File: config.mk
export PLATFORM = asap7
export DESIGN_NAME = rv32i_lsu
export DESIGN_NICKNAME = d
export VERILOG_FILES = /design/src/rtl/rv32i_lsu.sv
export SDC_FILE = /design/constraint.sdc
export NUM_CORES = 1
export LEC_CHECK = 0
export BUFFER_PORTS_ARGS = -buffer_cell BUFx2_ASAP7_75t_R
export CAP_MARGIN = 0
export CORE_MARGIN = 1.2
export CORE_UTILIZATION = 57
export CORNER = WC
export DETAILED_ROUTE_END_ITERATION = 10
export GPL_TIMING_DRIVEN = 0
export HOLD_SLACK_MARGIN = 3.0
export PLACE_DENSITY = 0.88
export SYNTH_ARGS = -nofsm -noshare
export SYNTH_HDL_FRONTEND = slang
export SYNTH_SLANG_ARGS = --single-unit
File: constraint.sdc
# times in ps, capacitances in fF
create_clock -name i_clk -period 950 [get_ports i_clk]
set_input_delay 95 -clock i_clk [delete_from_list [all_inputs] [get_ports i_clk]]
set_output_delay 95 -clock i_clk [all_outputs]
set_load 2 [all_outputs]
File: src/rtl/rv32i_lsu.sv
// RV32I load/store unit: IDLE/REQ/DONE bus sequencer with lane steering and load extension.
// Optional macro LSU_MISALIGN_CHECK_EN turns misaligned halfword/word accesses into a bus-less trap cycle.
module rv32i_lsu (
  input  logic        i_clk,
  input  logic        i_rst_n,
  input  logic        i_mem_read_en,
  input  logic        i_mem_write_en,
  input  logic [2:0]  i_funct3,
  input  logic [31:0] i_addr,
  input  logic [31:0] i_wdata,
  output logic [31:0] o_rdata,
  output logic        o_stall,
  output logic        o_misaligned,
  output logic        o_bus_req,
  output logic        o_bus_we,
  output logic [31:0] o_bus_addr,
  output logic [31:0] o_bus_wdata,
  output logic [3:0]  o_bus_be,
  input  logic        i_bus_ack,
  input  logic [31:0] i_bus_rdata
);

  typedef enum logic [1:0] {S_IDLE, S_REQ, S_DONE} state_e;

  state_e      state_q;
  logic        req_q, we_q;
  logic [31:0] addr_q, wdata_q, rdata_q;
  logic [3:0]  be_q;
  logic [2:0]  f3_q;
  logic [1:0]  lane_q;

  logic        new_req;
  logic [3:0]  be_d;
  logic [31:0] wdata_d;
  logic [31:0] load_d;
  logic [7:0]  ld_byte;
  logic [15:0] ld_half;

  assign new_req = (state_q == S_IDLE) && (i_mem_read_en || i_mem_write_en);
  assign o_stall = new_req || (state_q == S_REQ);

  // Write wins when both enables are set; loads always fetch the full word.
  always_comb begin
    be_d    = 4'b1111;
    wdata_d = i_wdata;
    if (i_mem_write_en) begin
      case (i_funct3)
        3'b000: begin
          be_d    = 4'b0001 << i_addr[1:0];
          wdata_d = {4{i_wdata[7:0]}};
        end
        3'b001: begin
          be_d    = 4'b0011 << {i_addr[1], 1'b0};
          wdata_d = {2{i_wdata[15:0]}};
        end
        default: begin
          be_d    = 4'b1111;
          wdata_d = i_wdata;
        end
      endcase
    end
  end

  always_comb begin
    ld_byte = 8'h00;
    case (lane_q)
      2'd0: ld_byte = i_bus_rdata[7:0];
      2'd1: ld_byte = i_bus_rdata[15:8];
      2'd2: ld_byte = i_bus_rdata[23:16];
      default: ld_byte = i_bus_rdata[31:24];
    endcase
    ld_half = lane_q[1] ? i_bus_rdata[31:16] : i_bus_rdata[15:0];
    case (f3_q)
      3'b000:  load_d = {{24{ld_byte[7]}}, ld_byte};
      3'b100:  load_d = {24'h000000, ld_byte};
      3'b001:  load_d = {{16{ld_half[15]}}, ld_half};
      3'b101:  load_d = {16'h0000, ld_half};
      default: load_d = i_bus_rdata;
    endcase
  end

`ifdef LSU_MISALIGN_CHECK_EN
  logic mis_q;
  logic acc_byte, acc_half, mis_d;

  // Store funct3 101 is a word store, so size decode depends on direction.
  always_comb begin
    if (i_mem_write_en) begin
      acc_byte = (i_funct3 == 3'b000);
      acc_half = (i_funct3 == 3'b001);
    end else begin
      acc_byte = (i_funct3 == 3'b000) || (i_funct3 == 3'b100);
      acc_half = (i_funct3 == 3'b001) || (i_funct3 == 3'b101);
    end
    mis_d = (acc_half && i_addr[0]) ||
            (!acc_byte && !acc_half && (i_addr[1:0] != 2'b00));
  end

  assign o_misaligned = mis_q;
`else
  logic mis_d;
  assign mis_d        = 1'b0;
  assign o_misaligned = 1'b0;
`endif

  always_ff @(posedge i_clk or negedge i_rst_n) begin
    if (!i_rst_n) begin
      state_q <= S_IDLE;
      req_q   <= 1'b0;
      we_q    <= 1'b0;
      addr_q  <= 32'h0;
      wdata_q <= 32'h0;
      be_q    <= 4'h0;
      rdata_q <= 32'h0;
      f3_q    <= 3'b000;
      lane_q  <= 2'b00;
`ifdef LSU_MISALIGN_CHECK_EN
      mis_q   <= 1'b0;
`endif
    end else begin
      case (state_q)
        S_IDLE: begin
          if (new_req) begin
            if (mis_d) begin
              state_q <= S_DONE;
`ifdef LSU_MISALIGN_CHECK_EN
              mis_q   <= 1'b1;
`endif
            end else begin
              state_q <= S_REQ;
              req_q   <= 1'b1;
              we_q    <= i_mem_write_en;
              addr_q  <= {i_addr[31:2], 2'b00};
              wdata_q <= wdata_d;
              be_q    <= be_d;
              f3_q    <= i_funct3;
              lane_q  <= i_addr[1:0];
            end
          end
        end
        S_REQ: begin
          if (i_bus_ack) begin
            state_q <= S_DONE;
            req_q   <= 1'b0;
            if (!we_q) rdata_q <= load_d;
          end
        end
        S_DONE: begin
          state_q <= S_IDLE;
`ifdef LSU_MISALIGN_CHECK_EN
          mis_q   <= 1'b0;
`endif
        end
        default: begin
          state_q <= S_IDLE;
          req_q   <= 1'b0;
        end
      endcase
    end
  end

  assign o_rdata     = rdata_q;
  assign o_bus_req   = req_q;
  assign o_bus_we    = we_q;
  assign o_bus_addr  = addr_q;
  assign o_bus_wdata = wdata_q;
  assign o_bus_be    = be_q;

endmodule

==> results.ini, run 1 <==
[detailed_routing]
vias=6731
via_per_inst=6.704
wl_per_cell_um=2.031
drt_wl_total_mm=2.039
drt-initial-drc-count=257
drc_errors=0
antenna_left=0
firstDrtPassIters=4

[sta]
rsz0062_at_grt=false
setup_viol=0
drv_slew=0
worstMarginPinSlew_ps=101.0
setup_tns_ps=0
worst_clock_skew_ps=7.264
slew_headroom_pct=68.43
fmax_mhz=1776
hold_violations=0
finalCriticalPeriod_ps=563.1
min_period_over_period_pct=59.27
finalWorstSetupSlack_ps=386.9

[worst_hold_path]
worstHoldPathType=input port to async pin

[critical_path]
cp_slowest_cell=DFFASRHQNx1
regToRegEndpoint=o_bus_wdata[14]$_DFFE_PN0P_
arrival_ps=468
worstReg2RegStart=state_q[0]$_DFFE_PN0P_
r2r_slack_ps=536
cp.required_ps=855
cp_max_fo=10
startpoint_type=flop
r2r_cells=5
cpPeakStageDelay_ps=127
crit_top_cell=BUFx2
crit_type=flop to output port
crit_chain=AND2x2 -> OA21x2 -> BUFx2 -> AO21x1 -> BUFx2
cp-end-kind=output port

[yosys]
yosysWarnings=1
synth_compound_area_share_pct=23.72
synth_cell_type_count=31
syn_inst=587
synthAdderAreaFrac_pct=0
netlist_area_um2=82.12
yosys.area_share.simple_pct=16.10
synth-seq-area-share_pct=49.40
synth_xor_area_share_pct=0
synth.ff_latch_count=107
synth_comb_area_leader=compound AO/OA/AOI/OAI gates
syn_avg_cell_area_um2=0.1399

[clocking]
cts_buffer_depth=2
post-cts-setup-buffers=0
clk_latency_ps=99
htree_num_levels=3
clk_pin_slew_ps=46
clkSinkCount=107
root_buffer=BUFx4
cts_tree=done
numCtsBuffers=9

[die]
rows=43
initial_utilization_pct=59.27
fp.dieW_um=14.40
ios=208
die-area_um2=207.4
die_h_um=14.40
core_um2=138.6

[placed_design]
gp_congestion=0.5608
dp_hpwl_mm=1.664
pre_cts_ws_ps=502.8
place_inst=987
io_buffers=204

[run]
drv_cap=0

[global_routing]
grt_pass1_vias=6522
grt_max_degree=47
grt_use_total_pct=12.04
grt_pass1_wl_mm=3.229
grt_overflow=0

[status]
outcome=finished clean

[power]
ir_drop_mv=2.372
power.total_uw=574.4
p_per_area_nw_per_um2=5368
p_leak_nw=999.4

[layout]
nets=1017
layout-drive-gt1-share_pct=39.54
diodes=0
final-instance-count-excl-fill=1004
final_common_cell=BUFx2
area_growth_pct=30.31
mostFrequentLayoutCells=BUFx2 (232), INVx1 (114), DFFASRHQNx1 (107), TIEHIx1 (107), AO21x1 (76)

[sequential cells by signal (all words and copies together), names as in the netlist]
signal / count
state_q: 2
o_bus_be: 4
o_bus_we: 1
o_bus_wdata: 32
o_rdata: 32
lane_q: 2
o_bus_req: 1
f3_q: 3
o_bus_addr: 30
[per-layer routing]
metal	vias to the layer above	global-route usage [%]	wire, um
M7	-	0	0
M6	0	0	0
M5	0	5.608	149
M4	143	4.527	305
M3	640	23.92	961
M2	3477	25.26	623
M1	2471	-	-
[logic make-up after synthesis]
family                 after synthesis
other                                2
buffers and inverters              157
and+or+nand+nor                    149
AOI/OAI and AO/OA                  172
DFF                                107
[worst max-delay path: cells and delay by family (launching register included)]
| kind | cells | cell delay [ps] |
|---|---|---|
| and+or+nand+nor | 1 | 61 |
| AOI/OAI and AO/OA | 2 | 87 |
| DFF | 1 | 127 |
| buffers and inverters | 2 | 92 |
[power by group]
group / leakage (nW) / internal (mW) / switching (mW)
Combinational: 707 / 0.146 / 0.166
Sequential: 264 / 0.182 / 0.0233
Clock: 28.5 / 0.0217 / 0.0342
Total: 999 / 0.350 / 0.224
[cell usage after synthesis]
cell type / count / area [um^2]
NAND2x1: 30 / 2.624
TIELOx1: 1 / 0.04374
AND2x4: 1 / 0.1458
INVx3: 1 / 0.07290
OR4x2: 1 / 0.1166
AOI22x1: 25 / 3.645
BUFx6f: 6 / 0.8748
AO221x1: 17 / 2.479
AO32x1: 7 / 0.8165
OA211x2: 6 / 0.6998
AND2x2: 67 / 5.861
INVx2: 3 / 0.1750
BUFx2: 28 / 2.041
OA22x2: 5 / 0.7290
AOI211x1: 5 / 0.8748
OR4x1: 1 / 0.1021
BUFx3: 4 / 0.3499
AO22x1: 6 / 0.7873
OAI21x1: 3 / 0.3499
OR3x1: 15 / 1.312
OA21x2: 16 / 1.633
NOR2x1: 3 / 0.2624
AND4x1: 6 / 0.6124
TIEHIx1: 1 / 0.04374
AOI21x1: 5 / 0.5832
AO21x1: 76 / 6.648
BUFx12f: 1 / 0.2624
AO31x2: 1 / 0.2333
DFFASRHQNx1: 107 / 40.56
AND3x1: 25 / 2.187
INVx1: 114 / 4.986
[metrics by stage]
stage,util (%),hold WS (ps),area [um^2]
after floorplan,-,66.75,86.84
after detailed placement,75.80,83.25,105.0
final,77.23,17.55,107.0
after CTS,77.23,16.75,107.0
after global placement,75.22,82.63,104.2
after global routing,77.23,13.57,107.0
[final cells by class]
cell class,instances,area [um^2]
flip-flops and latches,107,40.56
multi-input cells,321,32.70
fillers,689,31.55
repair buffers,207,15.75
inverters,118,5.234
tie cells,110,4.811
plain buffers,39,3.528
well taps,86,2.508
clock buffers,11,1.298
clock inverters,5,0.6124
[what timing repair did]
item | in CTS | in global routing
resized for setup | 0 | 0
hold endpoints to repair | 25 | 0
hold buffers | 1 | 0
[how the worst max path moves through the flow]
stage / startpoint / end / cells past startpoint
CTS: state_q[0]$_DFFE_PN0P_ / o_stall / 5
global placement: state_q[0]$_DFFE_PN0P_ / o_stall / 5
floorplan: state_q[0]$_DFFE_PN0P_ / o_stall / 4
global route: state_q[0]$_DFFE_PN0P_ / o_stall / 5
finish: state_q[0]$_DFFE_PN0P_ / o_stall / 5
detailed placement: state_q[0]$_DFFE_PN0P_ / o_stall / 5
(Power assumes the default switching activity.)
==> run 2: changes to the inputs <==
--- a/config.mk
+++ b/config.mk
@@ -5,15 +5,16 @@
 export SDC_FILE = /design/constraint.sdc
 export NUM_CORES = 1
 export LEC_CHECK = 0
+export ABC_AREA = 1
 export BUFFER_PORTS_ARGS = -buffer_cell BUFx2_ASAP7_75t_R
 export CAP_MARGIN = 0
 export CORE_MARGIN = 1.2
-export CORE_UTILIZATION = 57
+export CORE_UTILIZATION = 54
 export CORNER = WC
 export DETAILED_ROUTE_END_ITERATION = 10
 export GPL_TIMING_DRIVEN = 0
 export HOLD_SLACK_MARGIN = 3.0
-export PLACE_DENSITY = 0.88
+export PLACE_DENSITY = 0.83
 export SYNTH_ARGS = -nofsm -noshare
 export SYNTH_HDL_FRONTEND = slang
 export SYNTH_SLANG_ARGS = --single-unit
==> constraint.sdc (replaced) <==
# times in ps, capacitances in fF
create_clock -name i_clk -period 545 [get_ports i_clk]
set_input_delay 54.5 -clock i_clk [delete_from_list [all_inputs] [get_ports i_clk]]
set_output_delay 54.5 -clock i_clk [all_outputs]
set_load 2 [all_outputs]
==> results.ini, run 2 <==
[critical_path]
regToRegEndpoint=o_rdata[27]$_DFFE_PN0P_
crit_top_cell=BUFx3
crit_type=flop to output port
r2r_cells=8
cp-end-kind=output port
r2r_slack_ps=125
arrival_ps=466
crit_chain=NAND2x2 -> AOI21x1 -> INVx1 -> BUFx3 -> BUFx3 -> NAND2x1 -> BUFx2
cpPeakStageDelay_ps=122
path_buf_inv=4
worstReg2RegStart=state_q[1]$_DFFE_PN0P_
cp.required_ps=491
cp_slowest_cell=DFFASRHQNx1
startpoint_type=flop
critPathTopFamily=buffers and inverters
cp_max_fo=10

[worst_hold_path]
hold_start=i_addr[15]
whs_endpoint=o_bus_addr[15]$_DFFE_PN0P_
worstHoldPathType=input port to flop
holdPathStages=3

[layout]
design_area_um2=125.3
diodes=0
area_growth_pct=38.10
layout-drive-gt1-share_pct=38.48
final-instance-count-excl-fill=1235
final_common_cell=BUFx2
nets=1240
mostFrequentLayoutCells=BUFx2 (351), INVx1 (139), NOR2x1 (116), DFFASRHQNx1 (107), TIEHIx1 (107)

[yosys]
synth_most_common_cell=INVx1
synthAdderAreaFrac_pct=0
netlist_area_um2=90.76
synth_xor_area_share_pct=0
syn_inst=680
ys_async_sr_fraction_pct=100.0
netlist.area_leader.share_pct=44.69
post-synth-top-area-cell=DFFASRHQNx1
synth_comb_area_leader=compound AO/OA/AOI/OAI gates
syn_avg_cell_area_um2=0.1335
synth.ff_latch_count=107
yosys.area_share.simple_pct=21.01
yosysWarnings=1
synth_compound_area_share_pct=22.99
synth_ff_type=DFFASRHQNx1
ys_top_cells_by_area=DFFASRHQNx1 (45%), NOR2x1 (11%), INVx1 (6.7%), AO21x1 (6.7%), AOI21x1 (6.0%)
synth_common_cells=INVx1 (139), NOR2x1 (116), DFFASRHQNx1 (107)
synth_cell_type_count=33
synth-seq-area-share_pct=44.69

[sta]
drv_slew=0
finalWorstSetupSlack_ps=24.60
setup_viol=0
slew_headroom_pct=23.03
worst_clock_skew_ps=6.705
setup_tns_ps=0
hold_violations=0
min_period_over_period_pct=95.49
rsz0062_at_grt=false
fmax_mhz=1922
worstMarginPinSlew_ps=246.3
finalCriticalPeriod_ps=520.4

[power]
power.total_mw=1.167
ir_drop_mv=2.747
p_leak_nw=1169
p_per_area_nw_per_um2=9313

[placed_design]
dp_hpwl_mm=1.695
gp_congestion=0.5708
pre_cts_ws_ps=116.8
dpl_cell_area_um2=113.8
io_buffers=204
place_inst=1088

[detailed_routing]
drt_wl_total_mm=2.446
drt-initial-drc-count=129
routedLengthm2_um=729
antenna_left=0
vias=7777
route.m4.wl_um=371
firstDrtPassIters=4
wl_m3_mm=1.217
via_per_inst=6.297
drc_errors=0
wl_per_cell_um=1.981

[clocking]
cts_tree=done
numCtsBuffers=9
root_buffer=BUFx4
clk_latency_ps=98
cts-resized-gates=0
htree_num_levels=3
cts_buffer_depth=2
clkSinkCount=107
clk_pin_slew_ps=49

[global_routing]
grt_pass1_wl_mm=3.577
grt_max_degree=41
grt_overflow=0
grt_pass1_vias=7273
grt_use_total_pct=12.05

[run]
drv_cap=0

[die]
fp.dieW_um=15.36
ios=208
initial_utilization_pct=55.42
core_um2=163.8
rows=47
die-area_um2=236.1
die_h_um=15.36

[status]
outcome=finished clean

[run 2: power breakdown]
group          internal [mW]  switching (mW)  total (mW)
Combinational          0.286           0.395       0.682
Sequential             0.320          0.0536       0.374
Clock                 0.0492          0.0627       0.112
Total                  0.655           0.511        1.17
[run 2: worst max-delay path by stage]
stage | start | endpoint | slack (ps) | cells after the start
floorplan | state_q[1]$_DFFE_PN0P_ | o_stall | 165 | 6
global placement | state_q[1]$_DFFE_PN0P_ | o_stall | 116 | 7
detailed placement | state_q[1]$_DFFE_PN0P_ | o_stall | 117 | 7
CTS | state_q[0]$_DFFE_PN0P_ | o_stall | 10 | 7
global route | state_q[0]$_DFFE_PN0P_ | o_stall | 2 | 7
finish | state_q[0]$_DFFE_PN0P_ | o_stall | 25 | 7
[run 2: worst min-delay path, delay by kind of cell]
| family | cells | cell delay (ps) |
|---|---|---|
| AO/OA/AOI/OAI | 1 | 31 |
| buffers and inverters | 2 | 49 |
[run 2: kinds of logic after synthesis]
logic type / Yosys count
buffers and inverters: 182
AOI/OAI and AO/OA: 188
and+or+nand+nor: 201
other: 2
DFF: 107
[run 2: area by class of cell]
type	count	area [um^2]
flip-flops and latches	107	40.56
multi-input cells	389	39.93
fillers	760	38.43
repair buffers	337	25.11
inverters	145	6.605
tie cells	110	4.811
plain buffers	37	3.572
well taps	94	2.741
clock buffers	13	1.706
clock inverters	3	0.3062
[run 2: layer usage]
layer  share of wire, %  vias up  GRT usage, %
M3                   50      687         24.91
M6                    0        0             0
M4                   15      127         5.497
M7                    0        -             0
M5                  5.2        4         4.033
M2                   30     4063         24.53
M1                    -     2896             -
[run 2: through the flow]
stage               hold WS, ps  utilization (%)
finish                    5.075            76.53
global route              1.097            76.53
CTS                       3.003            75.24
detailed placement        79.17            69.47
global placement          82.64            69.06
floorplan                 26.25                -
[run 2: what timing repair did]
action	CTS	global route
hold endpoints to repair	114	27
hold buffers	101	27
endpoints found under the setup margin	1	1
setup buffers	1	2
==> run 3: changes to the inputs <==
--- a/config.mk
+++ b/config.mk
@@ -5,11 +5,10 @@
 export SDC_FILE = /design/constraint.sdc
 export NUM_CORES = 1
 export LEC_CHECK = 0
-export ABC_AREA = 1
 export BUFFER_PORTS_ARGS = -buffer_cell BUFx2_ASAP7_75t_R
 export CAP_MARGIN = 0
 export CORE_MARGIN = 1.2
-export CORE_UTILIZATION = 54
+export CORE_UTILIZATION = 53
 export CORNER = WC
 export DETAILED_ROUTE_END_ITERATION = 10
 export GPL_TIMING_DRIVEN = 0
==> results.ini, run 3 (synthesis gave the netlist of run 1 again) <==
[clocking]
clk_latency_ps=98
clk_pin_slew_ps=43
cts_buffer_depth=2
root_buffer=BUFx4
post-cts-setup-buffers=0
cts_tree=done
numCtsBuffers=9
clkSinkCount=107
htree_num_levels=3
cts-resized-gates=0

[global_routing]
grt_use_total_pct=11.61
grt_pass1_vias=6742
grt_pass1_wl_mm=3.345
grt_overflow=0
grt_max_degree=46

[critical_path]
crit_top_cell=BUFx2
cpPeakStageDelay_ps=128
cp-end-kind=output port
crit_chain=AND2x2 -> OA21x2 -> BUFx2 -> AO21x1 -> BUFx2
crit_type=flop to output port
startpoint_type=flop
path_buf_inv=2
cp_max_fo=10
critPathTopFamily=flip-flops
cp.required_ps=491
cp_slowest_cell=DFFASRHQNx1
arrival_ps=466

[die]
ios=208
initial_utilization_pct=54.65
die-area_um2=220.4
core_um2=150.2
rows=45
die_h_um=14.85
fp.dieW_um=14.85

[sta]
rsz0062_at_grt=false
worstMarginPinSlew_ps=173.7
worst_clock_skew_ps=6.756
finalCriticalPeriod_ps=520.6
drv_slew=0
setup_tns_ps=0
slew_headroom_pct=45.71
min_period_over_period_pct=95.52
fmax_mhz=1921
hold_violations=0
setup_viol=0
finalHoldWorstSlack_ps=6.934

[detailed_routing]
drc_errors=0
routedLengthm2_um=689
firstDrtPassIters=4
antenna_left=0
wl_m3_mm=1.060
route.m4.wl_um=299
drt-initial-drc-count=185
via_per_inst=6.635
drt_wl_total_mm=2.183
wl_per_cell_um=2.025
vias=7152

[layout]
final_common_cell=BUFx2
diodes=0
area_growth_pct=36.61
nets=1088
final-instance-count-excl-fill=1078
mostFrequentLayoutCells=BUFx2 (304), INVx1 (114), DFFASRHQNx1 (107), TIEHIx1 (107), AO21x1 (76)
layout-drive-gt1-share_pct=43.83

[run]
drv_cap=0

[worst_hold_path]
worstHoldPathType=input port to flop

[power]
p_leak_nw=1069
ir_drop_mv=2.570
p_per_area_nw_per_um2=9070
power.total_mw=1.017

[status]
outcome=finished clean

[placed_design]
gp_congestion=0.5733
place_inst=991
dp_hpwl_mm=1.686
io_buffers=204

==> run 3: final timing paths <==
kind	slack (ps)	endpoint	from	cells after the start
min reg2reg	83	o_rdata[29]$_DFFE_PN0P_	o_rdata[29]$_DFFE_PN0P_	1
min	7	o_bus_addr[27]$_DFFE_PN0P_	i_addr[27]	3
max reg2reg	131	o_bus_wdata[30]$_DFFE_PN0P_	state_q[0]$_DFFE_PN0P_	5
min in group asynchronous	26	o_bus_addr[27]$_DFFE_PN0P_	i_rst_n	4
max in group asynchronous	432	o_bus_addr[2]$_DFFE_PN0P_	i_rst_n	5
max	24	o_stall	state_q[0]$_DFFE_PN0P_	5
==> run 3: repair_timing <==
action	in CTS	in global routing
endpoints found under the setup margin	0	0
hold buffers	52	20
endpoints found under the hold margin	76	20
==> run 3: through the flow <==
stage	utilization, %	setup slack [ps]	cell area [um^2]
floorplan	-	167.1	86.84
global route	74.66	3.221	112.2
CTS	73.69	22.93	110.7
detailed placement	69.98	138.6	105.1
global placement	69.44	142.0	104.3
finish	74.66	24.44	112.2
==> run 3: worst min-delay path: stages <==
cell	delay, ps
BUFx2	23
AND2x2	29
AO21x1	26
==> run 3: final cells by class <==
cell class	instances	area (um^2)
multi-input cells	321	32.70
clock buffers	13	1.604
well taps	90	2.624
repair buffers	278	20.92
clock inverters	2	0.1895
flip-flops and latches	107	40.56
fillers	761	38.07
inverters	118	5.234
plain buffers	39	3.528
tie cells	110	4.811
==> run 3: where the power goes <==
| group | internal [mW] | switching, mW | total, mW |
|---|---|---|---|
| sequential | 0.317 | 0.0415 | 0.359 |
| clock | 0.0446 | 0.0590 | 0.104 |
| combinational | 0.259 | 0.295 | 0.555 |
| total | 0.621 | 0.395 | 1.02 |
==> run 3: routing by layer <==
layer	vias up	global-route usage [%]
M7	-	0
M6	0	0
M5	2	5.469
M4	142	3.879
M3	646	22.67
M2	3750	25.04
M1	2612	-
